`src/rtl/vram_cpu_port.sv`:
```
// 6502-side register port into video RAM: queued writes, prefetched reads, video-priority arbitration.
// Optional VRAM_PORT_STRIDE_EN makes the STATUS register writable as the pointer stride.
module vram_cpu_port #(
    parameter int ADDR_W     = 14,
    parameter int FIFO_DEPTH = 4
) (
    input  logic              CLK,
    input  logic              RESET,
    input  logic              CPU_CS,
    input  logic              CPU_RW,
    input  logic [1:0]        CPU_REG,
    input  logic [7:0]        CPU_DIN,
    output logic [7:0]        CPU_DOUT,
    input  logic              VID_BUSY,
    output logic              VRAM_REQ,
    output logic              VRAM_WE,
    output logic [ADDR_W-1:0] VRAM_ADDR,
    output logic [7:0]        VRAM_DIN,
    input  logic [7:0]        VRAM_DOUT,
    output logic              FIFO_FULL,
    output logic              IDLE
);

    localparam int IDX_W = $clog2(FIFO_DEPTH);

    localparam logic [1:0] S_IDLE  = 2'd0;
    localparam logic [1:0] S_WRITE = 2'd1;
    localparam logic [1:0] S_READ  = 2'd2;
    localparam logic [1:0] S_RWAIT = 2'd3;

    localparam logic [1:0] R_LO   = 2'd0;
    localparam logic [1:0] R_HI   = 2'd1;
    localparam logic [1:0] R_DATA = 2'd2;
    localparam logic [1:0] R_STAT = 2'd3;

    logic [1:0]        state, state_nx;
    logic [ADDR_W-1:0] ptr;
    logic [15:0]       ptr_ext;
    logic [7:0]        stride;
    logic [7:0]        latch;
    logic              pf_valid, pf_pend, ovf;

    logic [ADDR_W-1:0] fifo_addr [FIFO_DEPTH];
    logic [7:0]        fifo_data [FIFO_DEPTH];
    logic [IDX_W-1:0]  wr_idx, rd_idx;
    logic [IDX_W:0]    count;
    logic              fifo_empty;

    logic wr_lo, wr_hi, wr_data, rd_data, rd_stat;
    logic push, pop, issue_wr, issue_rd, pf_restart;

    assign wr_lo      = CPU_CS && !CPU_RW && (CPU_REG == R_LO);
    assign wr_hi      = CPU_CS && !CPU_RW && (CPU_REG == R_HI);
    assign wr_data    = CPU_CS && !CPU_RW && (CPU_REG == R_DATA);
    assign rd_data    = CPU_CS &&  CPU_RW && (CPU_REG == R_DATA);
    assign rd_stat    = CPU_CS &&  CPU_RW && (CPU_REG == R_STAT);

    assign fifo_empty = (count == '0);
    assign FIFO_FULL  = (count == (IDX_W+1)'(FIFO_DEPTH));
    assign pop        = issue_wr;
    // A full FIFO can still take a push in the same cycle the drain frees a slot.
    assign push       = wr_data && (!FIFO_FULL || pop);
    assign pf_restart = wr_lo || wr_hi || rd_data;
    assign IDLE       = fifo_empty && !pf_pend && (state == S_IDLE);
    assign ptr_ext    = 16'(ptr);

`ifdef VRAM_PORT_STRIDE_EN
    always_ff @(posedge CLK or posedge RESET) begin
        if (RESET)
            stride <= 8'd1;
        else if (CPU_CS && !CPU_RW && (CPU_REG == R_STAT))
            stride <= CPU_DIN;
    end
`else
    assign stride = 8'd1;
`endif

    always_comb begin
        case (CPU_REG)
            R_LO:    CPU_DOUT = ptr_ext[7:0];
            R_HI:    CPU_DOUT = ptr_ext[15:8];
            R_DATA:  CPU_DOUT = latch;
            default: CPU_DOUT = {4'b0, ovf, pf_valid, fifo_empty, FIFO_FULL};
        endcase
    end

    // Pending writes always drain before a prefetch so reads see earlier writes.
    always_comb begin
        issue_wr = 1'b0;
        issue_rd = 1'b0;
        state_nx = state;
        case (state)
            S_IDLE: begin
                if (!VID_BUSY && !fifo_empty) begin
                    issue_wr = 1'b1;
                    state_nx = S_WRITE;
                end else if (!VID_BUSY && pf_pend) begin
                    issue_rd = 1'b1;
                    state_nx = S_READ;
                end
            end
            S_WRITE: begin
                if (!VID_BUSY && !fifo_empty)
                    issue_wr = 1'b1;
                else
                    state_nx = S_IDLE;
            end
            S_READ:  state_nx = S_RWAIT;
            default: state_nx = S_IDLE;
        endcase
    end

    always_ff @(posedge CLK) begin
        if (push) begin
            fifo_addr[wr_idx] <= ptr;
            fifo_data[wr_idx] <= CPU_DIN;
        end
    end

    always_ff @(posedge CLK or posedge RESET) begin
        if (RESET) begin
            state     <= S_IDLE;
            ptr       <= '0;
            latch     <= 8'd0;
            pf_valid  <= 1'b0;
            pf_pend   <= 1'b0;
            ovf       <= 1'b0;
            wr_idx    <= '0;
            rd_idx    <= '0;
            count     <= '0;
            VRAM_REQ  <= 1'b0;
            VRAM_WE   <= 1'b0;
            VRAM_ADDR <= '0;
            VRAM_DIN  <= 8'd0;
        end else begin
            state <= state_nx;

            if (wr_lo)
                ptr[7:0] <= CPU_DIN;
            else if (wr_hi)
                ptr[ADDR_W-1:8] <= CPU_DIN[ADDR_W-9:0];
            else if (push || rd_data)
                ptr <= ptr + ADDR_W'(stride);

            if (wr_data && !push)
                ovf <= 1'b1;
            else if (rd_stat)
                ovf <= 1'b0;

            if (push)
                wr_idx <= wr_idx + IDX_W'(1);
            if (pop)
                rd_idx <= rd_idx + IDX_W'(1);
            case ({push, pop})
                2'b10:   count <= count + (IDX_W+1)'(1);
                2'b01:   count <= count - (IDX_W+1)'(1);
                default: count <= count;
            endcase

            // A pointer change during an in-flight fetch discards its result.
            if (pf_restart)
                pf_pend <= 1'b1;
            else if (issue_rd)
                pf_pend <= 1'b0;

            if (pf_restart)
                pf_valid <= 1'b0;
            else if ((state == S_RWAIT) && !pf_pend)
                pf_valid <= 1'b1;

            if ((state == S_RWAIT) && !pf_pend && !pf_restart)
                latch <= VRAM_DOUT;

            if (issue_wr) begin
                VRAM_REQ  <= 1'b1;
                VRAM_WE   <= 1'b1;
                VRAM_ADDR <= fifo_addr[rd_idx];
                VRAM_DIN  <= fifo_data[rd_idx];
            end else if (issue_rd) begin
                VRAM_REQ  <= 1'b1;
                VRAM_WE   <= 1'b0;
                VRAM_ADDR <= ptr;
            end else begin
                VRAM_REQ  <= 1'b0;
                VRAM_WE   <= 1'b0;
            end
        end
    end

endmodule

```
`config.mk`:
```
export PLATFORM = asap7
export DESIGN_NAME = vram_cpu_port
export DESIGN_NICKNAME = d
export VERILOG_FILES = /design/src/rtl/vram_cpu_port.sv
export SDC_FILE = /design/constraint.sdc
export NUM_CORES = 1
export LEC_CHECK = 0
export BUFFER_PORTS_ARGS = -buffer_cell BUFx4_ASAP7_75t_R
export CAP_MARGIN = 20
export CORE_ASPECT_RATIO = 1.2
export CORE_UTILIZATION = 65
export CORNER = WC
export CTS_CLUSTER_SIZE = 16
export DETAILED_ROUTE_END_ITERATION = 6
export GPL_ROUTABILITY_DRIVEN = 0
export HOLD_SLACK_MARGIN = 2.0
export PLACE_DENSITY = 0.95
export SYNTH_ARGS = -nofsm -noshare
export SYNTH_HDL_FRONTEND = slang
export SYNTH_SLANG_ARGS = --single-unit
```
`constraint.sdc`:
```
# times in ps, capacitances in fF
create_clock -name CLK -period 900 [get_ports CLK]
set_input_delay 45 -clock CLK [delete_from_list [all_inputs] [get_ports CLK]]
set_output_delay 45 -clock CLK [all_outputs]
set_load 10 [all_outputs]
```
==> flow_summary.toml, run 1 <==
[status]
status = "complete, no violations"

[logic_synthesis]
ys_types = 33
synthCells = 797
yosysMostFrequentCell = "INVx1"
synth-seq-area-share = 0.448
ys.flop_type = "DFFHQNx1"
syn_area_sq_um = 106
avgSynthCellArea_sq_um = 0.134
synth_top_area_share = 0.241
ys_top_cells_by_count = "INVx1 (102), NAND2x1 (100), DFFHQNx1 (88), OA21x2 (75), AO21x1 (68)"
async_reset_ff_frac = 0.397
ys_warn_count = 1
synth_area_leaders = "DFFHQNx1 (24%), DFFASRHQNx1 (21%), NAND2x1 (8.2%), OA21x2 (7.2%), OA211x2 (6.4%)"
synth_top_cell_by_area = "DFFHQNx1"
synth-seq-cells = 146

[die]
rows = 51
pin_count = 57
die_y_microns = 16.0
core_area_sq_um = 160
die-area_sq_um = 219
start_util = 0.666
die_w_microns = 13.7

[sta]
skew_ps = 8.59
finalCriticalPeriod_ps = 629
drv_slew = 0
setup_violations = 0
tightest_slew_ps = 261
tns_ps = 0
hold_slack_ps = 6.84
hold_viol_final = 0
slew_headroom = 0.183
rsz0062_at_grt = "no"
min_period_over_period = 0.699
timing.fmax_ghz = 1.59

[finish]
area_delta_synth_final_pct = 14.4
fin_nets = 937
drive_gt1_frac = 0.356
diodes = 0

[worst_setup_path]
cp.required_ps = 978
crit_type = "register to register"
startpoint_type = "register"
cp_max_fo = 22
cp-end-kind = "register"
arrival_ps = 707

[route]
drc = 0
num_vias = 7803
dr.pass1.iters = 4
wl_per_cell_microns = 2.15
drt-initial-drc-count = 199
drt-vias-per-instance = 7.58
ant_nets = 0
drt_wl_total_mm = 2.21

[cts]
clock_path_buffers = 2
cts_tree = "built"
cts_resized = 0
htree_num_levels = 4
clkSinkCount = 146
root_buffer = "BUFx4"
cts_made_buffers = 17
clkLatencyLatePin_ps = 125
clk_transition_reported_paths_ps = 25

[grt]
grt_overflow = 0
globalRouteTotalUtil = 0.122
grt_pass1_vias = 6870
grt_busiest_layer = "M2"
gr-usage-m3 = 0.261
grt_pass1_wl_mm = 3.46
grt_util_m4 = 0.0320
m2_usage = 0.273
grt_max_degree = 60

[run]
maxCapViolCount = 0

[power_and_ir_drop]
ir_drop_uv = 2240
p_leak_nw = 1290
powerDensity_nw_per_um2 = 6830

[placed_design]
port_buffers = 56
hpwl_mm = 1.34

[worst_hold_path]
min_path_type = "input pin to register"
[cell usage in the layout (no fill, tap or decap), types with 15 or more instances in the layout]
cell / count
TIEHIx1: 58
BUFx10: 18
AND2x2: 45
AOI221x1: 15
OA21x2: 75
AO21x1: 68
INVx1: 101
DFFASRHQNx1: 58
BUFx2: 50
NOR2x1: 28
BUFx4: 57
NAND2x1: 100
OA211x2: 58
DFFHQNx1: 88
OR3x1: 19
[critical path, cell delays in order (launching register included)]
cell	delay [ps]
DFFASRHQNx1	135
AND3x1	74
OR3x1	94
INVx1	135
OA211x2	113
AOI221x1	28
[registers in the layout (all words and copies together), names as in the netlist]
signal     count
state          2
ovf            1
VRAM_ADDR     14
wr_idx         2
VRAM_DIN       8
fifo_addr     56
pf_valid       1
VRAM_WE        1
fifo_data     32
count          3
pf_pend        1
VRAM_REQ       1
latch          8
rd_idx         2
ptr           14
[path summary, 6_finish.rpt]
kind / startpoint / endpoint / slack, ps / depth (start not counted)
max: count[0]$_DFFE_PP0P_ / VRAM_ADDR[9]$_DFFE_PP0P_ / 271 / 5
min: VID_BUSY / state[1]$_DFFE_PP0P_ / 7 / 4
max reg2reg: count[0]$_DFFE_PP0P_ / VRAM_ADDR[9]$_DFFE_PP0P_ / 271 / 5
min reg2reg: fifo_addr[2][8]$_DFFE_PP_ / fifo_addr[2][8]$_DFFE_PP_ / 77 / 1
max in group asynchronous: RESET / VRAM_ADDR[10]$_DFFE_PP0P_ / 687 / 5
min in group asynchronous: RESET / wr_idx[0]$_DFFE_PP0P_ / 18 / 4
[cell type report]
| type | instances | area [sq um] |
|---|---|---|
| clock buffer | 24 | 4.87 |
| clock inverter | 8 | 0.758 |
| fill | 659 | 38.1 |
| tie | 58 | 2.54 |
| multi-input combinational | 482 | 49.0 |
| tap | 102 | 2.97 |
| inverter | 103 | 4.55 |
| sequential | 146 | 47.6 |
| timing repair buffer | 106 | 9.40 |
[repair_timing]
item                      4_1_cts  5_1_grt
setup buffers                   0        0
hold endpoints to repair       82        7
hold buffers                   37        5
[power by group]
part	switching [mW]	total [mW]	internal, mW
logic	0.180	0.350	0.169
registers	0.0549	0.328	0.272
clock network	0.0616	0.154	0.0924
total	0.296	0.832	0.534
[cells by family after synthesis]
| logic type | count (synthesis) | share of synthesized area |
|---|---|---|
| DFF | 146 | 0.448 |
| other | 1 | 0.000411 |
| xor gates and xnor gates | 6 | 0.00918 |
| and+or+nand+nor | 228 | 0.191 |
| buffers and inverters | 168 | 0.0918 |
| AOI/OAI and AO/OA | 248 | 0.260 |
[per-layer routing]
metal,wire (microns),share of wire
M2,736,0.33
M3,1160,0.52
M4,273,0.12
M5,40,0.018
M6,0,0
M7,0,0
[per-stage QoR]
step	instance area (sq um)	setup WS [ps]	util	instances	power, mW
detailed placement	113	297	0.707	955	0.671
floorplan	109	458	-	854	0.623
global placement	113	307	0.707	955	0.665
global route	122	253	0.762	1029	0.852
finish	122	271	0.762	1029	0.832
CTS	121	285	0.759	1024	0.825
No activity file was read; power rests on OpenSTA's default activity.
==> run 2: changes to the inputs <==
--- a/config.mk
+++ b/config.mk
@@ -5,16 +5,17 @@
 export SDC_FILE = /design/constraint.sdc
 export NUM_CORES = 1
 export LEC_CHECK = 0
+export ABC_AREA = 1
 export BUFFER_PORTS_ARGS = -buffer_cell BUFx4_ASAP7_75t_R
 export CAP_MARGIN = 20
 export CORE_ASPECT_RATIO = 1.2
-export CORE_UTILIZATION = 65
+export CORE_UTILIZATION = 61
 export CORNER = WC
 export CTS_CLUSTER_SIZE = 16
 export DETAILED_ROUTE_END_ITERATION = 6
 export GPL_ROUTABILITY_DRIVEN = 0
 export HOLD_SLACK_MARGIN = 2.0
-export PLACE_DENSITY = 0.95
+export PLACE_DENSITY = 0.92
 export SYNTH_ARGS = -nofsm -noshare
 export SYNTH_HDL_FRONTEND = slang
 export SYNTH_SLANG_ARGS = --single-unit
==> constraint.sdc (replaced) <==
# times in ps, capacitances in fF
create_clock -name CLK -period 601 [get_ports CLK]
set_input_delay 30.05 -clock CLK [delete_from_list [all_inputs] [get_ports CLK]]
set_output_delay 30.05 -clock CLK [all_outputs]
set_load 10 [all_outputs]
==> flow_summary.toml, run 2 <==
[status]
status = "complete, no violations"

[logic_synthesis]
synth_top_area_share = 0.218
synth_compound_area_frac = 0.290
synthSimpleGateAreaFrac = 0.186
synthAdderAreaFrac = 0
ys_types = 32
ys_warn_count = 1
synth_comb_area_leader = "compound AO/OA/AOI/OAI gates"
yosysMostFrequentCell = "INVx1"
synth_area_leaders = "DFFHQNx1 (22%), DFFASRHQNx1 (19%), OAI21x1 (15%), NAND2x1 (7.0%), NOR2x1 (6.2%)"
ys.flop_type = "DFFHQNx1"
synthCells = 924
ys_top_cells_by_count = "INVx1 (162), OAI21x1 (153), NAND2x1 (94), DFFHQNx1 (88), NOR2x1 (83)"
syn_area_sq_um = 118
synth-xor-area-share = 0.0122
synth_top_cell_by_area = "DFFHQNx1"
avgSynthCellArea_sq_um = 0.128
async_reset_ff_frac = 0.397
synth-seq-area-share = 0.404
synth-seq-cells = 146

[sta]
hold_slack_ps = 6.05
drv_slew = 0
finalCriticalPeriod_ps = 542
min_period_over_period = 0.901
setup_violations = 0
tns_ps = 0
skew_ps = 8.87
final.setup.worst_slack_ps = 59.4
timing.fmax_ghz = 1.85
rsz0062_at_grt = "no"
hold_viol_final = 0
tightest_slew_ps = 262
slew_headroom = 0.180

[cts]
clk_transition_reported_paths_ps = 24
clkSinkCount = 146
cts_made_buffers = 17
clock_path_buffers = 2
cts_tree = "built"
htree_num_levels = 4
clkLatencyLatePin_ps = 124
root_buffer = "BUFx4"

[worst_setup_path]
cp-end-kind = "primary output"
cp.required_ps = 571
crit_type = "register to primary output"
arrival_ps = 512
cp_max_fo = 8
startpoint_type = "register"

[route]
dr.pass1.iters = 4
drt-initial-drc-count = 153
drt-vias-per-instance = 6.79
num_vias = 8041
wl_per_cell_microns = 1.92
drt_wl_total_mm = 2.27
drc = 0
ant_nets = 0

[grt]
m2_usage = 0.242
grt_util_m4 = 0.0277
grt_busiest_layer = "M3"
globalRouteTotalUtil = 0.112
grt_pass1_vias = 7441
grt_overflow = 0
grt_max_degree = 42
grt_pass1_wl_mm = 3.63
gr-usage-m3 = 0.251

[finish]
layout_common_cells = "INVx1 (160), OAI21x1 (153), NAND2x1 (94)"
regMostFlops = "fifo_addr"
post-route-util = 0.709
register_area_sq_um = 47.6
largest_register_ffs = 56
multi_input_area_sq_um = 57.6
layout_commonest_cell = "INVx1"
fin_nets = 1082
area_delta_synth_final_pct = 14.8
drive_gt1_frac = 0.208
fillCellCount = 835
diodes = 0
reg_top3 = "fifo_addr (56), fifo_data (32)"

[worst_hold_path]
min_path_type = "input pin to register"

[die]
start_util = 0.617
pin_count = 57
die_y_microns = 17.2
die_w_microns = 14.7
core_area_sq_um = 191
die-area_sq_um = 253
rows = 56

[run]
maxCapViolCount = 0

[power_and_ir_drop]
powerDensity_nw_per_um2 = 10000
power.switching_mw = 0.548
p_leak_nw = 1440
p_seq_frac = 0.342
clock_power_share = 0.184
intPower_mw = 0.808
ir_drop_uv = 3130
p_sw_frac = 0.404
comb_power_share = 0.475

[placed_design]
place_ws_ps = 85.4
hpwl_mm = 1.58
port_buffers = 56
==> run 2: cell types whose count changed in the layout (fill, tap and decap cells not counted), moves of 13 or more <==
cell	change
AND2x2	-25
AOI21x1	+22
AOI221x1	-15
INVx1	+59
NOR2x1	+55
OA211x2	-58
OA21x2	-51
OAI21x1	+146
OAI22x1	+13
OR3x1	-13
==> run 2: cells by family (layout without fill, tap and decap cells) <==
group / count (synthesis) / after routing
buf+inv: 227 / 318
simple gates: 235 / 235
xor+xnor: 9 / 9
flops: 146 / 146
other cells: 1 / 58
compound gates: 306 / 306
==> run 2: worst paths after layout <==
path,startpoint,endpoint,slack [ps],cells past startpoint
hold reg to reg,VRAM_DIN[0]$_DFFE_PP0P_,VRAM_DIN[0]$_DFFE_PP0P_,91,1
setup reg to reg,count[2]$_DFFE_PP0P_,fifo_addr[2][13]$_DFFE_PP_,71,7
max in group asynchronous,RESET,ptr[8]$_DFFE_PP0P_,419,5
setup / recovery,ptr[9]$_DFFE_PP0P_,CPU_DOUT[1],59,4
min in group asynchronous,RESET,VRAM_WE$_DFF_PP0_,17,4
hold / removal,CPU_DIN[5],ptr[13]$_DFFE_PP0P_,6,5
==> run 2: per-layer routing <==
| layer | wire, microns | up-vias |
|---|---|---|
| M5 | 24 | 0 |
| M3 | 1250 | 485 |
| M2 | 750 | 4377 |
| M4 | 246 | 35 |
| M1 | - | 3144 |
| M6 | 0 | 0 |
| M7 | 0 | - |
==> run 2: final cells by class <==
type                       count  share of cell area
multi-input combinational    550               0.426
sequential                   146               0.352
timing repair buffer         122              0.0799
inverter                     164              0.0537
clock buffer                  28              0.0434
tap                          112              0.0241
tie                           58              0.0187
clock inverter                 4             0.00237
==> run 2: worst max-delay path, stage by stage, from the launching register on <==
cell and delay (ps):
DFFASRHQNx1 153, INVx1 83, OA21x2 53, OA22x2 38
BUFx4 55
==> run 2: timing repair <==
item / CTS / global route
hold endpoints to repair: 96 / 8
resized for setup: 0 / 0
hold buffers: 39 / 4
setup buffers: 0 / 0
==> run 2: stage by stage <==
stage / cell area (sq um) / instances / total power, mW
after floorplan: 120 / 981 / 1.02
after global placement: 126 / 1109 / 1.10
after detailed placement: 126 / 1109 / 1.11
after CTS: 135 / 1180 / 1.36
after global routing: 135 / 1184 / 1.40
final: 135 / 1184 / 1.36
==> run 2: power groups by stage <==
| stage | sequential, mW | clock, mW | combinational (mW) |
|---|---|---|---|
| finish | 0.464 | 0.249 | 0.644 |
| global route | 0.469 | 0.257 | 0.674 |
| CTS | 0.463 | 0.250 | 0.643 |
| detailed placement | 0.470 | 0 | 0.636 |
| global placement | 0.468 | 0 | 0.628 |
| floorplan | 0.446 | 0 | 0.572 |
==> run 3: changes to the inputs <==
--- a/config.mk
+++ b/config.mk
@@ -9,6 +9,7 @@
 export BUFFER_PORTS_ARGS = -buffer_cell BUFx4_ASAP7_75t_R
 export CAP_MARGIN = 20
 export CORE_ASPECT_RATIO = 1.2
+export CORE_MARGIN = 1.5
 export CORE_UTILIZATION = 61
 export CORNER = WC
 export CTS_CLUSTER_SIZE = 16
==> constraint.sdc (replaced) <==
# times in ps, capacitances in fF
create_clock -name CLK -period 520 [get_ports CLK]
set_input_delay 26 -clock CLK [delete_from_list [all_inputs] [get_ports CLK]]
set_output_delay 26 -clock CLK [all_outputs]
set_load 10 [all_outputs]
==> flow_summary.toml, run 3 (same netlist as run 2, synthesis figures left out) <==
[status]
status = "complete, no violations"

[finish]
stdcell_area_sq_um = 137
regMostFlops = "fifo_addr"
layout_common_cells = "INVx1 (160), OAI21x1 (153), NAND2x1 (94)"
fin_nets = 1106
diodes = 0
drive_gt1_frac = 0.225
layout_commonest_cell = "INVx1"
reg_top3 = "fifo_addr (56), fifo_data (32)"
fillCellCount = 799
largest_register_ffs = 56
area_delta_synth_final_pct = 16.1

[power_and_ir_drop]
clock_power_share = 0.173
power.switching_mw = 0.641
intPower_mw = 0.922
p_sw_frac = 0.410
powerDensity_nw_per_um2 = 11400
ir_drop_uv = 3270
p_leak_nw = 1460
comb_power_share = 0.493
p_seq_frac = 0.333

[sta]
skew_ps = 8.41
tns_ps = 0
min_period_over_period = 0.960
timing.fmax_ghz = 2.00
rsz0062_at_grt = "no"
tightest_slew_ps = 239
finalCriticalPeriod_ps = 499
setup_violations = 0
drv_slew = 0
slew_headroom = 0.253
hold_viol_final = 0

[cts]
clock_path_buffers = 2
clkLatencyLatePin_ps = 125
clk_transition_reported_paths_ps = 24
cts_tree = "built"
htree_num_levels = 4
cts_made_buffers = 17
cts_resized = 0
clkSinkCount = 146
root_buffer = "BUFx4"

[route]
m4_length_microns = 278
dr.pass1.iters = 4
ant_nets = 0
drt_wl_total_mm = 2.37
drc = 0
wl_m3_mm = 1.27
num_vias = 8329
drt-initial-drc-count = 150
drt-vias-per-instance = 6.91
wl_m2_microns = 788
wl_per_cell_microns = 1.96
highest_layer = "M5"

[worst_hold_path]
hp-start = "VRAM_DOUT[7]"
min_path_type = "input pin to register"

[worst_setup_path]
timing.rr.start = "state[1]$_DFFE_PP0P_"
startpoint_type = "register"
cp.required_ps = 494
crit_slowest_cell = "DFFASRHQNx1"
crit_type = "register to primary output"
r2r_slack_ps = 25
path_cells = "BUFx2, INVx1, NAND2x1, AOI22x1, BUFx4"
cp-end-kind = "primary output"
max_stage_delay_ps = 102
startpoint = "ptr[0]$_DFFE_PP0P_"
cp_max_fo = 6
arrival_ps = 473

[die]
die_y_microns = 18.2
rows = 55
start_util = 0.629
die-area_sq_um = 286
die_w_microns = 15.7
pin_count = 57
core_area_sq_um = 188

[placed_design]
hpwl_mm = 1.61
place_area_sq_um = 127
port_buffers = 56

[grt]
grt_pass1_wl_mm = 3.86
grt_overflow = 0
grt_pass1_vias = 7773
globalRouteTotalUtil = 0.105
grt_max_degree = 50

[run]
maxCapViolCount = 0
[run 3: cell count changes in the layout (fill, tap and decap cells not counted), sizes merged]
cell / before / now
BUF: 150 / 170
INV: 168 / 172
[run 3: through the flow]
stage / util / std cells / total power [mW] / hold WS (ps) / setup WS (ps)
after floorplan: - / 981 / 1.18 / 30.3 / 27.4
after global placement: 0.679 / 1122 / 1.28 / 70.2 / 62.4
after detailed placement: 0.679 / 1122 / 1.29 / 71.1 / 53.8
after CTS: 0.729 / 1203 / 1.56 / 2.22 / 7.24
after global routing: 0.730 / 1206 / 1.62 / 6.71 / 5.05
final: 0.730 / 1206 / 1.56 / 11.3 / 20.9
[run 3: final timing paths]
path,end,depth (start not counted)
min,latch[7]$_DFFE_PP0P_,6
max reg2reg,fifo_addr[2][8]$_DFFE_PP_,7
min reg2reg,VRAM_DIN[0]$_DFFE_PP0P_,1
max,CPU_DOUT[0],5
max in group asynchronous,ptr[10]$_DFFE_PP0P_,5
min in group asynchronous,VRAM_WE$_DFF_PP0_,4
[run 3: layout make-up]
cell class	count	area, sq um	area share
Inverter	164	7.28	0.0531
Tie cell	58	2.54	0.0185
Timing Repair Buffer	146	12.9	0.0939
Clock inverter	8	0.700	0.00511
Multi-Input combinational cell	550	57.6	0.421
Clock buffer	24	5.10	0.0373
Sequential cell	146	47.6	0.348
Tap cell	110	3.21	0.0234
[run 3: worst max-delay path: cells and delay by family, from the launching register on]
kind	cells	cell delay, ps
buffers and inverters	3	176
DFF	1	102
AOI/OAI and AO/OA	1	27
and+or+nand+nor	1	39
[run 3: timing repair]
action,4_1_cts,5_1_grt
setup endpoints to repair,0,1
hold endpoints to repair,106,1
setup buffers,0,2
hold buffers,49,1
[run 3: power groups by stage]
stage / Clock [mW] / Sequential (mW) / Combinational [mW]
6_report: 0.271 / 0.521 / 0.772
5_1_grt: 0.281 / 0.527 / 0.808
4_1_cts: 0.272 / 0.521 / 0.769
3_5_place_dp: 0 / 0.529 / 0.759
3_3_place_gp: 0 / 0.527 / 0.750
2_1_floorplan: 0 / 0.515 / 0.661
[run 3: layer usage]
metal	vias up	track usage
M6	0	0
M5	0	0.0219
M4	38	0.0279
M7	-	0
M2	4545	0.223
M3	554	0.233
M1	3192	-
